## config.mk

```make
export PLATFORM = ihp-sg13g2
export DESIGN_NAME = lifo_arbiter_flat
export DESIGN_NICKNAME = d
export VERILOG_FILES = /design/src/rtl/lifo_arbiter_if.sv /design/src/rtl/lifo_arbiter.sv /design/src/flat_wrapper.sv
export SDC_FILE = /design/constraint.sdc
export NUM_CORES = 1
export LEC_CHECK = 0
export BUFFER_PORTS_ARGS = -buffer_cell sg13g2_buf_2
export CAP_MARGIN = 25
export CORE_MARGIN = 18
export CORE_UTILIZATION = 50
export CTS_BUF_LIST = sg13g2_buf_8
export CTS_CLUSTER_SIZE = 8
export DETAILED_ROUTE_END_ITERATION = 8
export PLACE_DENSITY = 0.88
export SLEW_MARGIN = 40
export SYNTH_ARGS = -nofsm -noshare
export SYNTH_HDL_FRONTEND = slang
export SYNTH_SLANG_ARGS = --single-unit
```

## constraint.sdc

```tcl
create_clock -name clk -period 2.5 [get_ports clk]
set_clock_uncertainty 0.1 [all_clocks]
set_input_delay 0.25 -clock clk [delete_from_list [all_inputs] [get_ports clk]]
set_output_delay 0.25 -clock clk [all_outputs]
set_load 0.01 [all_outputs]
```

## src/rtl/lifo_arbiter_if.sv

```systemverilog
// -----------------------------------------------------------------------------
// lifo_arbiter_if
// Client-side bundle for the shared LIFO arbiter.
//
// Signals
//   req        [NUM_REQ]            per-requester request, held until gnt seen
//   req_pop    [NUM_REQ]            opcode per requester: 1 = pop, 0 = push
//   req_data   [NUM_REQ*DATA_WIDTH] push data, requester i at [i*DATA_WIDTH +: DATA_WIDTH]
//   gnt        [NUM_REQ]            one-hot single-cycle grant pulse
//   rsp_err    [NUM_REQ]            pulses with gnt when the granted op was rejected
//   rsp_valid  [NUM_REQ]            one-hot pulse when pop data is on rsp_data
//   rsp_data   [DATA_WIDTH]         pop data returned to the requester
//
// Modports
//   master : the requesters (drive req*, observe responses)
//   slave  : the arbiter    (observe req*, drive responses)
// -----------------------------------------------------------------------------
interface lifo_arbiter_if #(
    parameter int NUM_REQ    = 2,
    parameter int DATA_WIDTH = 16
);
    logic [NUM_REQ-1:0]            req;
    logic [NUM_REQ-1:0]            req_pop;
    logic [NUM_REQ*DATA_WIDTH-1:0] req_data;
    logic [NUM_REQ-1:0]            gnt;
    logic [NUM_REQ-1:0]            rsp_err;
    logic [NUM_REQ-1:0]            rsp_valid;
    logic [DATA_WIDTH-1:0]         rsp_data;

    modport master (
        output req,
        output req_pop,
        output req_data,
        input  gnt,
        input  rsp_err,
        input  rsp_valid,
        input  rsp_data
    );

    modport slave (
        input  req,
        input  req_pop,
        input  req_data,
        output gnt,
        output rsp_err,
        output rsp_valid,
        output rsp_data
    );
endinterface : lifo_arbiter_if

```

## src/rtl/lifo_arbiter.sv

```systemverilog
// -----------------------------------------------------------------------------
// lifo_arbiter
// Round-robin arbiter / sequencer sharing one LIFO stack between NUM_REQ
// requesters. At most one stack operation is issued per cycle. A shadow
// occupancy counter (level) lets the arbiter reject push-at-full and
// pop-at-empty before they ever reach the stack. Pop data is returned to the
// requester that won the pop.
//
// Ports
//   clk           clock, all logic on the rising edge
//   rst_n         asynchronous active-low reset (stack must share it)
//   cli           client bundle (lifo_arbiter_if.slave)
//   level         shadow occupancy 0..DEPTH
//   stk_push      one-cycle push strobe to the stack
//   stk_pop       one-cycle pop strobe to the stack
//   stk_data_in   push data to the stack
//   stk_data_out  stack read data, registered by the stack on its pop edge
//
// Timing
//   E0 samples req -> C1: gnt / rsp_err / stack strobe -> E1: stack executes
//   -> C2: rsp_valid with rsp_data = stk_data_out (pops only).
// -----------------------------------------------------------------------------
module lifo_arbiter #(
    parameter int NUM_REQ    = 2,
    parameter int DEPTH      = 16,
    parameter int DATA_WIDTH = 16
) (
    input  logic                         clk,
    input  logic                         rst_n,
    lifo_arbiter_if.slave                cli,
    output logic [$clog2(DEPTH+1)-1:0]   level,
    output logic                         stk_push,
    output logic                         stk_pop,
    output logic [DATA_WIDTH-1:0]        stk_data_in,
    input  logic [DATA_WIDTH-1:0]        stk_data_out
);

    localparam int LW = $clog2(DEPTH + 1);
    localparam int PW = (NUM_REQ > 1) ? $clog2(NUM_REQ) : 1;

    localparam logic [LW-1:0] LEVEL_FULL = LW'(DEPTH);
    localparam logic [LW-1:0] LEVEL_ONE  = LW'(1);

    // -------------------------------------------------------------------------
    // Registered state
    // -------------------------------------------------------------------------
    logic [NUM_REQ-1:0]    gnt_q,         gnt_d;
    logic [NUM_REQ-1:0]    rsp_err_q,     rsp_err_d;
    logic [NUM_REQ-1:0]    rsp_valid_q,   rsp_valid_d;
    logic                  stk_push_q,    stk_push_d;
    logic                  stk_pop_q,     stk_pop_d;
    logic [DATA_WIDTH-1:0] stk_data_in_q, stk_data_in_d;
    logic [LW-1:0]         level_q,       level_d;
    logic [PW-1:0]         rr_ptr_q,      rr_ptr_d;
    // Winner of the pop currently on stk_pop; routes rsp_valid one cycle later.
    logic [PW-1:0]         pop_idx_q,     pop_idx_d;

    // -------------------------------------------------------------------------
    // Per-requester data slices
    // -------------------------------------------------------------------------
    logic [DATA_WIDTH-1:0] req_data_arr [NUM_REQ];

    for (genvar gi = 0; gi < NUM_REQ; gi++) begin : g_slice
        assign req_data_arr[gi] = cli.req_data[gi*DATA_WIDTH +: DATA_WIDTH];
    end

    // -------------------------------------------------------------------------
    // Candidate selection
    // A requester whose grant is visible this cycle is masked, so a request
    // still held during its grant cycle is not granted twice.
    // -------------------------------------------------------------------------
    logic [NUM_REQ-1:0] cand;

    assign cand = cli.req & ~gnt_q;

    // (base + off) mod NUM_REQ for off in 0..NUM_REQ; NUM_REQ need not be a
    // power of two, so the wrap is explicit.
    function automatic logic [PW-1:0] wrap_add(input logic [PW-1:0] base,
                                               input logic [31:0]   off);
        logic [31:0] s;
        s = 32'(base) + off;
        if (s >= 32'(NUM_REQ)) begin
            s = s - 32'(NUM_REQ);
        end
        return s[PW-1:0];
    endfunction

    // -------------------------------------------------------------------------
    // Round-robin winner: first candidate at or after rr_ptr, scanning upward
    // -------------------------------------------------------------------------
    logic          found;
    logic [PW-1:0] win_idx;
    logic [PW-1:0] scan_idx;

    always_comb begin
        found    = 1'b0;
        win_idx  = '0;
        scan_idx = '0;
        for (int k = 0; k < NUM_REQ; k++) begin
            scan_idx = wrap_add(rr_ptr_q, 32'(k));
            if (!found && cand[scan_idx]) begin
                found   = 1'b1;
                win_idx = scan_idx;
            end
        end
    end

    // -------------------------------------------------------------------------
    // Legality against the registered shadow level. level_q already includes
    // the op granted on the previous edge, so back-to-back ops at the
    // boundaries are judged correctly.
    // -------------------------------------------------------------------------
    logic win_pop;
    logic push_ok;
    logic pop_ok;
    logic legal;

    always_comb begin
        win_pop = cli.req_pop[win_idx];
        push_ok = (level_q != LEVEL_FULL);
        pop_ok  = (level_q != '0);
        legal   = win_pop ? pop_ok : push_ok;
    end

    // -------------------------------------------------------------------------
    // Next-state / output decode
    // -------------------------------------------------------------------------
    always_comb begin
        gnt_d         = '0;
        rsp_err_d     = '0;
        rsp_valid_d   = '0;
        stk_push_d    = 1'b0;
        stk_pop_d     = 1'b0;
        stk_data_in_d = '0;
        level_d       = level_q;
        rr_ptr_d      = rr_ptr_q;
        pop_idx_d     = pop_idx_q;

        if (found) begin
            gnt_d[win_idx] = 1'b1;
            // Pointer advances on every grant, legal or rejected.
            rr_ptr_d       = wrap_add(win_idx, 32'd1);
            if (!legal) begin
                rsp_err_d[win_idx] = 1'b1;
            end else if (win_pop) begin
                stk_pop_d = 1'b1;
                level_d   = level_q - LEVEL_ONE;
                pop_idx_d = win_idx;
            end else begin
                stk_push_d    = 1'b1;
                stk_data_in_d = req_data_arr[win_idx];
                level_d       = level_q + LEVEL_ONE;
            end
        end

        // The stack registers its read data on the edge that ends the pop
        // strobe cycle, so the response is flagged the cycle after stk_pop.
        if (stk_pop_q) begin
            rsp_valid_d[pop_idx_q] = 1'b1;
        end
    end

    // -------------------------------------------------------------------------
    // State registers. Reset drops any in-flight pop response because
    // stk_pop_q is cleared together with everything else.
    // -------------------------------------------------------------------------
    always_ff @(posedge clk or negedge rst_n) begin
        if (!rst_n) begin
            gnt_q         <= '0;
            rsp_err_q     <= '0;
            rsp_valid_q   <= '0;
            stk_push_q    <= 1'b0;
            stk_pop_q     <= 1'b0;
            stk_data_in_q <= '0;
            level_q       <= '0;
            rr_ptr_q      <= '0;
            pop_idx_q     <= '0;
        end else begin
            gnt_q         <= gnt_d;
            rsp_err_q     <= rsp_err_d;
            rsp_valid_q   <= rsp_valid_d;
            stk_push_q    <= stk_push_d;
            stk_pop_q     <= stk_pop_d;
            stk_data_in_q <= stk_data_in_d;
            level_q       <= level_d;
            rr_ptr_q      <= rr_ptr_d;
            pop_idx_q     <= pop_idx_d;
        end
    end

    // -------------------------------------------------------------------------
    // Outputs
    // -------------------------------------------------------------------------
    assign cli.gnt       = gnt_q;
    assign cli.rsp_err   = rsp_err_q;
    assign cli.rsp_valid = rsp_valid_q;
    assign cli.rsp_data  = (|rsp_valid_q) ? stk_data_out : '0;

    assign level       = level_q;
    assign stk_push    = stk_push_q;
    assign stk_pop     = stk_pop_q;
    assign stk_data_in = stk_data_in_q;

    // Only one op is issued per edge, so the two strobes are exclusive.
    a_strobe_exclusive : assert property (
        @(posedge clk) disable iff (!rst_n) !(stk_push_q && stk_pop_q)
    );

endmodule : lifo_arbiter

```

## src/flat_wrapper.sv

```systemverilog
// flat-port wrapper written by rule: the top's interface ports become plain ports
module lifo_arbiter_flat 
#(
    parameter int NUM_REQ    = 2,
    parameter int DEPTH      = 16,
    parameter int DATA_WIDTH = 16
)
  (clk, rst_n, level, stk_push, stk_pop, stk_data_in, stk_data_out, cli_req, cli_req_pop, cli_req_data, cli_gnt, cli_rsp_err, cli_rsp_valid, cli_rsp_data);
  lifo_arbiter_if #(.NUM_REQ(NUM_REQ), .DATA_WIDTH(DATA_WIDTH)) cli_i ();
  input  logic clk;
  input  logic rst_n;
  output logic [$clog2(DEPTH+1)-1:0] level;
  output logic stk_push;
  output logic stk_pop;
  output logic [DATA_WIDTH-1:0] stk_data_in;
  input  logic [DATA_WIDTH-1:0] stk_data_out;
  input wire logic [$bits(cli_i.req)-1:0] cli_req;
  input wire logic [$bits(cli_i.req_pop)-1:0] cli_req_pop;
  input wire logic [$bits(cli_i.req_data)-1:0] cli_req_data;
  output wire logic [$bits(cli_i.gnt)-1:0] cli_gnt;
  output wire logic [$bits(cli_i.rsp_err)-1:0] cli_rsp_err;
  output wire logic [$bits(cli_i.rsp_valid)-1:0] cli_rsp_valid;
  output wire logic [$bits(cli_i.rsp_data)-1:0] cli_rsp_data;
  assign cli_i.req = cli_req;
  assign cli_i.req_pop = cli_req_pop;
  assign cli_i.req_data = cli_req_data;
  assign cli_gnt = cli_i.gnt;
  assign cli_rsp_err = cli_i.rsp_err;
  assign cli_rsp_valid = cli_i.rsp_valid;
  assign cli_rsp_data = cli_i.rsp_data;
  lifo_arbiter #(.NUM_REQ(NUM_REQ), .DEPTH(DEPTH), .DATA_WIDTH(DATA_WIDTH)) u_core (.clk(clk), .rst_n(rst_n), .cli(cli_i), .level(level), .stk_push(stk_push), .stk_pop(stk_pop), .stk_data_in(stk_data_in), .stk_data_out(stk_data_out));
endmodule
```

== After elaboration in Yosys (flattened, before gate mapping) ==
Index checks and enable logic that the tools add are counted.
W data, S select, Z words.

* $add $sub $neg: 7
* $lt $le $gt $ge: 10
* Equal/unequal tests: 1
* Mux-type cells: 36
* Bitwise gates (word level): 3
* Reductions and logical operators: 8

{| class="wikitable"
|+ Operators by type and width
! cell !! number
|-
| $mux W16 || 7
|-
| $mux W1 || 22
|-
| $lt A1 B2 Y1 const B || 4
|-
| $mux W2 || 4
|-
| $ge A2 B2 Y1 const B || 3
|-
| $add A5 B1 Y5 const B || 1
|-
| $mux W5 || 1
|-
| $ne A5 B5 Y1 const B || 1
|-
| $reduce_bool A5 Y1 || 1
|-
| $sub A5 B1 Y5 const B || 1
|-
| $add A1 B1 Y2 const B || 2
|-
| $logic_and A1 B1 Y1 || 3
|-
| $reduce_and A3 Y1 || 1
|-
| $sub A1 B1 Y1 const B || 3
|-
| $and A2 B2 Y2 || 1
|-
| $demux W1 S1 || 2
|-
| $ge A1 B1 Y1 const B || 2
|-
| $ge A1 B2 Y1 const B || 1
|-
| $not A1 Y2 || 1
|-
| $not A2 Y2 || 1
|-
| $reduce_and A2 Y1 || 1
|-
| $reduce_or A2 Y1 || 1
|-
| $logic_not A1 Y1 || 1
|}

* Bits in registers: 31
* Logic and storage cells: 74

== Logic depth before layout (Yosys ltp) ==
Gate-level depths: netlist (run 1).

* Word-level depth: 15
* Mapped depth: 7
* Gate-level depth less buffers: 5

== Least setup slack after synthesis (run 1) ==
No wires, ideal clock.

* Kind: input to register
* From: input port cli_req[0]
* To: register u_core.stk_data_in_q[10], in the netlist u_core.stk_data_in[10]
* Setup time: 0.121 ns
* Arrival: 1.000 ns
* Setup slack: 1.279 ns
* Stages: 7
* Buffers on the path: 2
* Cells stage by stage: nor2b_2 -> a22oi_1 -> nand2_2 -> nand2b_2 -> buf_8 -> buf_16 -> a21oi_2

* Longest elaborated chain between the ends: 14
* Elaborated cells between the ends (all ways): 21

{| class="wikitable"
|+ RTL lines
! what !! line !! source
|-
| start: declaration || flat_wrapper.sv:17 || <nowiki>input wire logic [$bits(cli_i.req)-1:0] cli_req;</nowiki>
|-
| $and A2 B2 Y2 (*) || lifo_arbiter.sv:74 || <nowiki>assign cand = cli.req & ~gnt_q;</nowiki>
|-
| $mux W1 (implied by the code) (2 in series) || lifo_arbiter.sv:101 || <nowiki>if (!found && cand[scan_idx]) begin</nowiki>
|-
| $mux W1 || lifo_arbiter.sv:101 ||
|-
| $logic_not A1 Y1 || lifo_arbiter.sv:101 ||
|-
| $logic_and A1 B1 Y1 || lifo_arbiter.sv:101 ||
|-
| $mux W1 || lifo_arbiter.sv:101 ||
|-
| $not A1 Y2 (implied by the code) || lifo_arbiter.sv:151 || <nowiki>stk_data_in_d = req_data_arr[win_idx];</nowiki>
|-
| $mux W16 (implied by the code) (3 in series) || lifo_arbiter.sv:151 ||
|-
| $mux W16 || lifo_arbiter.sv:145 || <nowiki>end else if (win_pop) begin</nowiki>
|-
| $mux W16 || lifo_arbiter.sv:143 || <nowiki>if (!legal) begin</nowiki>
|-
| $mux W16 (*) || lifo_arbiter.sv:139 || <nowiki>if (found) begin</nowiki>
|-
| named net u_core.stk_data_in_d[10] || lifo_arbiter.sv:52 || <nowiki>logic [DATA_WIDTH-1:0] stk_data_in_q, stk_data_in_d;</nowiki>
|-
| end signal: assignment || lifo_arbiter.sv:184 || <nowiki>stk_data_in_q <= stk_data_in_d;</nowiki>
|-
| end: declaration || lifo_arbiter.sv:52 ||
|}

Mark *: on every way through the listed nets, which the timed path passes. The rest lies on a longest branch. The select of a mux whose other input is x is not followed.
A chain may end at the register's enable or synchronous reset.

== Worst setup path after layout (run 1) ==
* From: register u_core.level_q[2], in the netlist u_core.level[2]
* To: register u_core.stk_data_in_q[6], in the netlist u_core.stk_data_in[6]

* Longest elaborated chain between the ends: 4
* Elaborated cells between the ends (all ways): 5

{| class="wikitable"
|+ RTL lines
! what !! line !! source
|-
| start: declaration || lifo_arbiter.sv:53 || <nowiki>logic [LW-1:0] level_q, level_d;</nowiki>
|-
| start signal: assignment || lifo_arbiter.sv:185 || <nowiki>level_q <= level_d;</nowiki>
|-
| $ne A5 B5 Y1 / $reduce_bool A5 Y1 (equally long branches) || lifo_arbiter.sv:120, lifo_arbiter.sv:121 ||
|-
| $mux W1 (*) || lifo_arbiter.sv:122 || <nowiki>legal = win_pop ? pop_ok : push_ok;</nowiki>
|-
| $mux W16 (*) || lifo_arbiter.sv:143 ||
|-
| $mux W16 (*) || lifo_arbiter.sv:139 ||
|-
| named net u_core.stk_data_in_d[6] || lifo_arbiter.sv:52 ||
|}

Mark *: on every way through the listed nets, which the timed path passes. The rest lies on a longest branch.

==> results of run 1 <==
-- layout make-up --
type | instances | area share (%)
clock buffer | 9 | 5.36
timing repair buffer | 112 | 25.0
multi-input combinational | 123 | 30.6
inverter | 4 | 0.550
clock inverter | 1 | 0.137
sequential | 31 | 38.3
-- metal layers --
| metal | vias up | share of wire (%) | GRT usage, % |
|---|---|---|---|
| Metal2 | 642 | 55 | 18.5 |
| Metal5 | - | 0 | 0 |
| Metal1 | 800 | - | - |
| Metal3 | 8 | 45 | 11.3 |
| Metal4 | 0 | 0.46 | 0 |
-- metrics by stage --
stage / utilization [%] / std cells / cell area (sq um) / setup slack, ps / power, mW
floorplan: - / 166 / 2870 / 1280 / 1.13
global placement: 69.2 / 270 / 3740 / 1120 / 1.30
detailed placement: 69.2 / 270 / 3740 / 1110 / 1.31
CTS: 73.2 / 280 / 3960 / 1150 / 1.71
global route: 73.2 / 280 / 3960 / 1020 / 1.77
finish: 73.2 / 280 / 3960 / 1150 / 1.70
-- critical path: cells and delay by family, from the launching register on --
family,cells,cell delay [ps]
and+or+nand+nor,3,510
DFF,1,220
buffers and inverters,1,210
AOI/OAI and AO/OA,2,170
-- power by group --
group / switching (mW) / internal (mW)
clock network: 0.130 / 0.264
logic: 0.224 / 0.211
registers: 0.0538 / 0.815
total: 0.409 / 1.29
-- kinds of logic (layout without fill, tap and decap cells) --
group                  count (synthesis)  count (layout)
AO/OA/AOI/OAI                         27              27
XOR/XNOR                               4               4
buffers and inverters                 12             126
flip-flops                            31              31
multiplexers                           5               5
AND/OR/NAND/NOR                       87              87
-- synthesized netlist by cell type (all sizes together) --
cell type | instances | area [sq um]
xor2 | 1 | 14.5
nor2b | 22 | 203
a22oi | 1 | 10.8
dfrbpq | 31 | 1520
a21o | 3 | 38.1
mux2 | 5 | 96.2
buf | 8 | 114
xnor2 | 3 | 43.5
a21oi | 19 | 221
nor3 | 2 | 18.1
and2 | 1 | 9.07
nor4 | 1 | 10.9
nand3 | 4 | 36.3
inv | 4 | 21.8
nor2 | 5 | 36.3
nand4 | 2 | 21.8
o21ai | 4 | 36.3
nand2 | 38 | 279
and3 | 1 | 12.7
or2 | 1 | 9.07
or4 | 1 | 14.5
nand3b | 2 | 25.4
nand2b | 7 | 74.4
-- sequential cells by signal, indices dropped and copies added (netlist names) --
name and cells:
u_core.pop_idx_q 1, u_core.cli.rsp_valid 2, u_core.level 5, u_core.stk_push 1, u_core.stk_data_in 16, u_core.rr_ptr_q 1
u_core.stk_pop 1, u_core.cli.gnt 2, u_core.cli.rsp_err 2
-- worst max-delay path by stage --
stage                    startpoint                     end  slack (ps)  cells past startpoint
detailed placement       cli_req[1]   u_core.stk_data_in[6]        1110                      7
finish              u_core.level[2]   u_core.stk_data_in[6]        1150                      6
global placement         cli_req[0]   u_core.cli.rsp_err[0]        1120                      6
floorplan                cli_req[0]  u_core.stk_data_in[10]        1280                      7
global route        u_core.level[1]   u_core.stk_data_in[6]        1020                      6
CTS                 u_core.level[2]   u_core.stk_data_in[6]        1150                      6
==> out/results.ini, run 1 <==
[global_route]
antenna_found_initial=0
grt_max_degree=9
gr-total-overflow=0
grt_pass1_wl_um=9760
grt_usage_pct=7.22
grt_pass1_vias=1467

[detailed_routing]
totalWireLength_um=6690
wl_metal2_um=3660
metal3_length_um=2990
wl_per_cell_um=23.9
drt_first_pass_iters=4
vias=1450
wl_metal4_um=31
drc=0
antenna_left=0
routed_via_density=5.18
detail_route.iter0.violations=74

[flow_run]
maxCapViolCount=0

[setup_path]
reg2regPathDepth=6
cp_max_fo=8
cp_slowest_cell=nor3_1
cp_cell_sequence=nor3_1 > nor2b_1 > a21oi_1 > nand2b_2 > buf_1 > a21oi_2
slowest_delay_ps=240
reg2reg_from=u_core.level[2]
r2r_setup_slack_ps=1150
cp-start-kind=flop
required_ps=2430
rr_endpoint=u_core.stk_data_in[6]
arrival_ps=1280
endpoint_kind=flop
path_class=flop to flop

[floorplan]
rows=19
n_tap_cell=0
core_sq_mm=0.00541
dieArea_sq_mm=0.0125
die_height_um=112
start_util_pct=53.0
die_w_um=112
pin_count=99

[yosys]
synth_xor_xnor_area_share_pct=2.03
synth_area_sq_mm=0.00287
synth-simple-area-share_pct=26.2
synth_compound_area_share_pct=10.7
muxShareOfSynthArea_pct=3.35
yosysSeqAreaShare_pct=53.0
syn-num-nets=220
ys_seq_elements=31
syn_inst=166
synth_comb_area_leader=simple AND/OR/NAND/NOR gates
avgSynthCellArea_sq_um=17.3
yosysUniqueCellTypes=31
ys_warn_count=1

[sta]
fmax_ghz=0.742
worstMarginPinSlew_ps=258
post-route-period-util_pct=53.9
slew_viol_final=0
rsz0062_at_grt=no
setup_viol=0
maxSlewHeadroom_pct=89.7
drv_fanout=0
finalHoldViolCount=0
fin_tns_setup_ps=0
holdWs_ps=160
period_minus_slack_ps=1350

[finish]
drive_gt1_share_pct=43.9
layout_common_cells=buf_2, nand2_1, dfrbpq_1, nor2b_1, buf_1
n_antenna_cell=0
layout_commonest_cell=buf_2
fin_nets=335
syn_to_final_growth_pct=38.2
seq_area_sq_mm=0.00152
multiInputGateArea_sq_mm=0.00121
nFillCells=268

[placed_design]
dp_hpwl_um=5630
place.gp.congestion=0.570
io_buffers=98

[min_path]
holdPathEnd=u_core.stk_data_in[4]
hold_path.class=input pin to flop
hold_start=cli_req_data[20]
hold_depth=3

[clock_tree]
clockBufferDepth=2
cts-resized-gates=0
insertion_delay_ps=160
clkSlewWorstSetupHoldPaths_ps=20
hold_buffers=0
cts_root_buffer=buf_8
cts_setup_buffers=0
cts.sinks=31
cts_made_buffers=9
htreeDepth=3
cts_tree=done

[pwr]
powerDensity_mw_per_mm2=429
p_leak_nw=117
peakVddDrop_v=0.00457

[status]
status=completed

No activity file was read; power rests on OpenSTA's default activity.
==> run 2, diff against run 1 <==
Settings changed: CORE_UTILIZATION 50 to 42, PLACE_DENSITY 0.88 to 0.79.
Clock period 2.5 ns to 1.2 ns, I/O delays scaled along.
==> run 2 against run 1 <==
Design area is 5.5% higher. Fmax grew 16%. Die area is 13% higher. Flip-flop and latch count unchanged. Via count is 3.7% higher. Routed wire length up 1.0%. Sequential share of layout area down 2.0 points. Highest routed layer unchanged. Combinational power is 130% higher. First-iteration DRC count up 8.1%. Non-clock buffer count up 14. Critical path type unchanged. Cell count is 7.1% higher. Setup slack worse by 1100 ps. Critical endpoint is now u_core.stk_data_in[1].
==> out/results.ini, run 2 (synthesized netlist as in run 1, its figures left out) <==
[detailed_routing]
totalWireLength_um=6760  ; +1.0%
detail_route.iter0.violations=80  ; +8.1%
vias=1504  ; +3.7%
routed_via_density=5.01  ; -3.2%
drc=0  ; unchanged
drt_first_pass_iters=4  ; unchanged
metal3_length_um=3130  ; +4.6%
wl_metal2_um=3530  ; -3.6%
antenna_left=0  ; unchanged
wl_per_cell_um=22.5  ; -5.7%
wl_metal4_um=95  ; +210%

[setup_path]
path_class=flop to flop
reg2reg_from=u_core.cli.gnt[1]
r2r_setup_slack_ps=40  ; -1110 ps
arrival_ps=1100  ; -180 ps
cp_max_fo=8  ; unchanged
rr_endpoint=u_core.stk_data_in[1]
required_ps=1140  ; -1290 ps
cp-start-kind=flop
endpoint_kind=flop
reg2regPathDepth=6  ; unchanged

[placed_design]
place_area_sq_mm=0.00386  ; +3.0%
place.gp.congestion=0.534  ; -6.3%
io_buffers=98  ; unchanged
dp_hpwl_um=5620  ; -0.16%

[pwr]
p_leak_nw=173  ; +48%
p_switching_uw=899  ; +120%
switching_share_pct=24.5  ; +0.44 points
pwr-share-clk_pct=23.6  ; +0.4 points
pwr-share-comb_pct=27.6  ; +2.0 points
power.internal_mw=2.77  ; +110%
powerDensity_mw_per_mm2=878  ; +100%
power.total_mw=3.67  ; +120%
peakVddDrop_v=0.00894  ; +96%
p_seq_share_pct=48.9  ; -2.2 points

[min_path]
hold_depth=3  ; unchanged
hold_start=cli_req_data[17]
hold_path.class=input pin to flop
holdPathEnd=u_core.stk_data_in[1]

[sta]
fin_tns_setup_ps=0  ; unchanged
holdWs_ps=21.1  ; -139 ps
period_minus_slack_ps=1160  ; -190 ps
slew_viol_final=0  ; unchanged
setup_viol=0  ; unchanged
worstMarginPinSlew_ps=219  ; -38.4 ps
fmax_ghz=0.864  ; +16%
rsz0062_at_grt=yes
maxSlewHeadroom_pct=91.2  ; +1.5 points
drv_fanout=0  ; unchanged
finalHoldViolCount=0  ; unchanged
post-route-period-util_pct=96.5  ; +43 points

[global_route]
gr-total-overflow=0  ; unchanged
grt_pass1_wl_um=9790  ; +0.30%
antenna_found_initial=0  ; unchanged
grt_max_degree=9  ; unchanged
grt_pass1_vias=1509  ; +2.9%
grt_usage_pct=6.48  ; -0.75 points

[floorplan]
die_w_um=119  ; +6.2%
core_sq_mm=0.00652  ; +20%
n_tap_cell=0  ; unchanged
dieArea_sq_mm=0.0141  ; +13%
start_util_pct=44.0  ; -9.0 points
die_height_um=119  ; +6.2%
pin_count=99  ; unchanged
rows=21  ; +2

[finish]
nFillCells=355  ; +32%
largest_reg_flops=16  ; unchanged
fin_nets=349  ; +4.2%
design_area_sq_mm=0.00418  ; +5.5%
multiInputGateArea_sq_mm=0.00125  ; +3.4%
drive_gt1_share_pct=46.3  ; +2.4 points
layout_common_cells=buf_2, nand2_1, dfrbpq_1, nor2b_1, buf_1
layout_commonest_cell=buf_2
n_antenna_cell=0  ; unchanged
seq_area_sq_mm=0.00152  ; +0.12%
syn_to_final_growth_pct=45.8

[flow_run]
maxCapViolCount=0  ; unchanged

[clock_tree]
clkSlewWorstSetupHoldPaths_ps=30  ; about the same
cts.sinks=31  ; unchanged
clockBufferDepth=2  ; unchanged
cts_root_buffer=buf_8
insertion_delay_ps=170  ; about the same
htreeDepth=3  ; unchanged
hold_buffers=0  ; unchanged
cts_tree=done
cts_made_buffers=9  ; unchanged

[status]
status=completed

## run 2: cell types whose count changed in the layout (fill, tap and decap cells not counted), sizes merged
cell,previous run,this run
buf,121,135
inv,5,11
## run 2: routing by layer
metal	up-vias	share of wire (%)	GRT usage, %
Metal3	23	46	11.0
Metal4	0	1.4	0
Metal5	-	0	0
Metal2	645	52	15.5
Metal1	836	-	-
## run 2: how the worst max path moves through the flow
stage                       from  slack, ps  cells after the start               endpoint
4_1_cts        u_core.cli.gnt[0]          8                      6  u_core.stk_data_in[8]
5_1_grt        u_core.cli.gnt[1]        -20                      6  u_core.stk_data_in[6]
6_report       u_core.cli.gnt[1]         40                      6  u_core.stk_data_in[1]
3_3_place_gp          cli_req[0]         40                      7  u_core.stk_data_in[7]
3_5_place_dp          cli_req[0]          4                      7  u_core.stk_data_in[0]
2_1_floorplan  u_core.cli.gnt[1]          4                      7  u_core.stk_data_in[6]
## run 2: critical path, cell delays in order, from the launching register on
cell and delay (ps):
dfrbpq_2 190, nand2b_2 110, a22oi_1 150, nand2_2 130
nand2b_2 190, buf_8 120, a21oi_1 60
## run 2: final cells by class
type | count | share of cell area (%)
clock inverters | 7 | 0.911
clock buffers | 9 | 5.08
flip-flops and latches | 31 | 36.4
inverters | 4 | 0.521
multi-input cells | 123 | 30.0
repair buffers | 126 | 27.1
## run 2: power groups by stage
stage | Clock, mW | Sequential [mW] | Combinational, mW
after floorplan | 0 | 1.84 | 0.512
after global placement | 0 | 1.79 | 0.977
after detailed placement | 0 | 1.80 | 0.991
after CTS | 0.884 | 1.79 | 0.991
after global routing | 0.932 | 1.82 | 1.11
final | 0.866 | 1.79 | 1.01
## run 2: stage by stage
stage | setup slack (ps) | std cells | util [%]
floorplan | 3.74 | 166 | -
global placement | 39.2 | 282 | 59.2
detailed placement | 4.28 | 282 | 59.2
CTS | 7.68 | 298 | 63.0
global route | -18.6 | 300 | 64.2
finish | 42.4 | 300 | 64.2
## run 2: timing repair
action                                  CTS  global route
setup buffers                             0             2
gates resized for setup                   0            14
endpoints found under the setup margin    0            19
==> run 3, diff against run 2 <==
Settings changed: CORE_UTILIZATION 42 to 25, PLACE_DENSITY 0.79 to unset, TNS_END_PERCENT set to 20.
==> run 3 against run 2 <==
Global-route usage is 1.4 points lower. Highest routed layer unchanged. Clock power rose by 1%. Power is 1.6% higher. Register-to-register slack improved by 20 ps. Clock-buffer cell count stayed put. Die area increased by 46%. Setup slack improved by 15 ps. Sequential power barely moved. Largest power group unchanged. Critical path depth did not move.
==> out/results.ini, run 3 (synthesized netlist as in run 1, its figures left out) <==
[setup_path]
slowest_delay_ps=190  ; about the same
cp_cell_sequence=nand2b_2 > a22oi_1 > buf_2 > nand3_1 > mux2_1 > and3_1
endpoint_kind=flop
required_ps=1150  ; about the same
cp_slowest_cell=dfrbpq_2
reg2regPathDepth=6  ; unchanged
cp-start-kind=flop
arrival_ps=1090  ; about the same
cp_max_fo=4  ; -4
path_class=flop to flop

[placed_design]
place.gp.congestion=0.534  ; about the same
io_buffers=98  ; unchanged
dp_hpwl_um=6440  ; +15%
place_area_sq_mm=0.00394  ; +2.1%
place_inst=286  ; +1.4%
preCtsSetupSlack_ps=24.8  ; +20.5 ps

[sta]
finalHoldViolCount=0  ; unchanged
post-route-period-util_pct=95.2  ; -1.3 points
fmax_ghz=0.876  ; +1.4%
worstMarginPinSlew_ps=221  ; +1.96 ps
drv_fanout=0  ; unchanged
maxSlewHeadroom_pct=91.2  ; about the same
finalWorstSetupSlack_ps=57.9  ; +15.5 ps
period_minus_slack_ps=1140  ; -15.5 ps
fin_tns_setup_ps=0  ; unchanged
setup_viol=0  ; unchanged
rsz0062_at_grt=yes
slew_viol_final=0  ; unchanged

[global_route]
grt_max_degree=9  ; unchanged
gr-total-overflow=0  ; unchanged
grt_pass1_wl_um=11000  ; +12%
grt_pass1_vias=1552  ; +2.8%
grt_usage_pct=5.04  ; -1.4 points
antenna_found_initial=0  ; unchanged

[clock_tree]
cts_made_buffers=9  ; unchanged
cts_root_buffer=buf_8
cts.sinks=31  ; unchanged
cts_tree=done
insertion_delay_ps=170  ; about the same
clkSlewWorstSetupHoldPaths_ps=30  ; about the same
htreeDepth=3  ; unchanged
hold_buffers=0  ; unchanged
clockBufferDepth=2  ; unchanged

[finish]
layout_common_cells=buf_2, nand2_1, dfrbpq_1, buf_1, nor2b_1
syn_to_final_growth_pct=47.9
layout_commonest_cell=buf_2
drive_gt1_share_pct=44.6  ; -1.7 points
fin_nets=354  ; +1.4%
layout.cells.non_filler=305  ; +1.7%
largest_reg_flops=16  ; unchanged
n_antenna_cell=0  ; unchanged
design_area_sq_mm=0.00424  ; +1.4%

[floorplan]
pin_count=99  ; unchanged
die_height_um=143  ; +21%
n_tap_cell=0  ; unchanged
die_w_um=143  ; +21%
core_sq_mm=0.0113  ; +73%
start_util_pct=25.4  ; -19 points
dieArea_sq_mm=0.0205  ; +46%
rows=28  ; +33%

[flow_run]
maxCapViolCount=0  ; unchanged

[pwr]
powerDensity_mw_per_mm2=879  ; +0.12%
peakVddDrop_v=0.00532  ; -40%
p_leak_nw=465  ; +170%

[detailed_routing]
drt_first_pass_iters=4  ; unchanged
wl_metal4_um=43  ; -55%
metal3_length_um=3680  ; +18%
wl_per_cell_um=25.4  ; +13%
totalWireLength_um=7740  ; +15%
vias=1510  ; +0.40%
antenna_left=0  ; unchanged
routed_via_density=4.95  ; -1.2%
drc=0  ; unchanged
detail_route.iter0.violations=76  ; -5.0%
wl_metal2_um=4010  ; +14%

[min_path]
hold_path.class=input pin to flop
hold_depth=3  ; unchanged

[status]
status=completed

[run 3: changes by cell type in the layout (fill, tap and decap cells not counted), sizes merged]
cell,change
buf,+5
[run 3: final cells by class]
class                   count  area (sq um)
fillers                   746          7040
flip-flops and latches     31          1520
multi-input cells         123          1230
repair buffers            131          1220
clock buffers               9           212
clock inverters             7          38.1
inverters                   4          23.6
[run 3: power by group]
part	total (mW)	switching [mW]	internal [mW]
sequential	1.77	0.0769	1.70
combinational	1.08	0.543	0.534
clock	0.876	0.309	0.567
[run 3: path summary, 6_finish.rpt]
path | from | to | slack (ps)
max | u_core.cli.gnt[1] | u_core.level[4] | 60
min | cli_req_data[20] | u_core.stk_data_in[4] | 20
max reg2reg | u_core.cli.gnt[1] | u_core.level[4] | 60
min reg2reg | u_core.pop_idx_q | u_core.cli.rsp_valid[0] | 160
max in group asynchronous | rst_n | u_core.stk_data_in[2] | 630
min in group asynchronous | rst_n | u_core.stk_data_in[10] | 80
[run 3: what timing repair did]
item / 4_1_cts / 5_1_grt
hold endpoints to repair: 0 / 0
gates resized for setup: 0 / 6
setup buffers: 0 / 3
setup endpoints to repair: 0 / 14
[run 3: metrics by stage]
step / hold WS, ps / utilization [%] / power (mW)
after detailed placement: 153 / 34.9 / 2.85
after floorplan: 117 / - / 2.35
final: 22.3 / 37.6 / 3.73
after global placement: 155 / 34.9 / 2.83
after global routing: 7.27 / 37.6 / 3.93
after CTS: 12.9 / 37.1 / 3.74
[run 3: worst max-delay path, delay by kind of cell, from the launching register on]
| family | cells | cell delay, ps |
|---|---|---|
| and+or+nand+nor | 3 | 340 |
| muxes | 1 | 160 |
| DFF | 1 | 190 |
| AOI/OAI and AO/OA | 1 | 120 |
| buffers and inverters | 1 | 120 |
[run 3: metal layers]
| layer | global-route usage, % | up-vias | share of wire [%] |
|---|---|---|---|
| Metal1 | - | 848 | - |
| Metal2 | 12.4 | 652 | 52 |
| Metal3 | 8.20 | 10 | 48 |
| Metal4 | 0 | 0 | 0.56 |
| Metal5 | 0 | - | 0 |
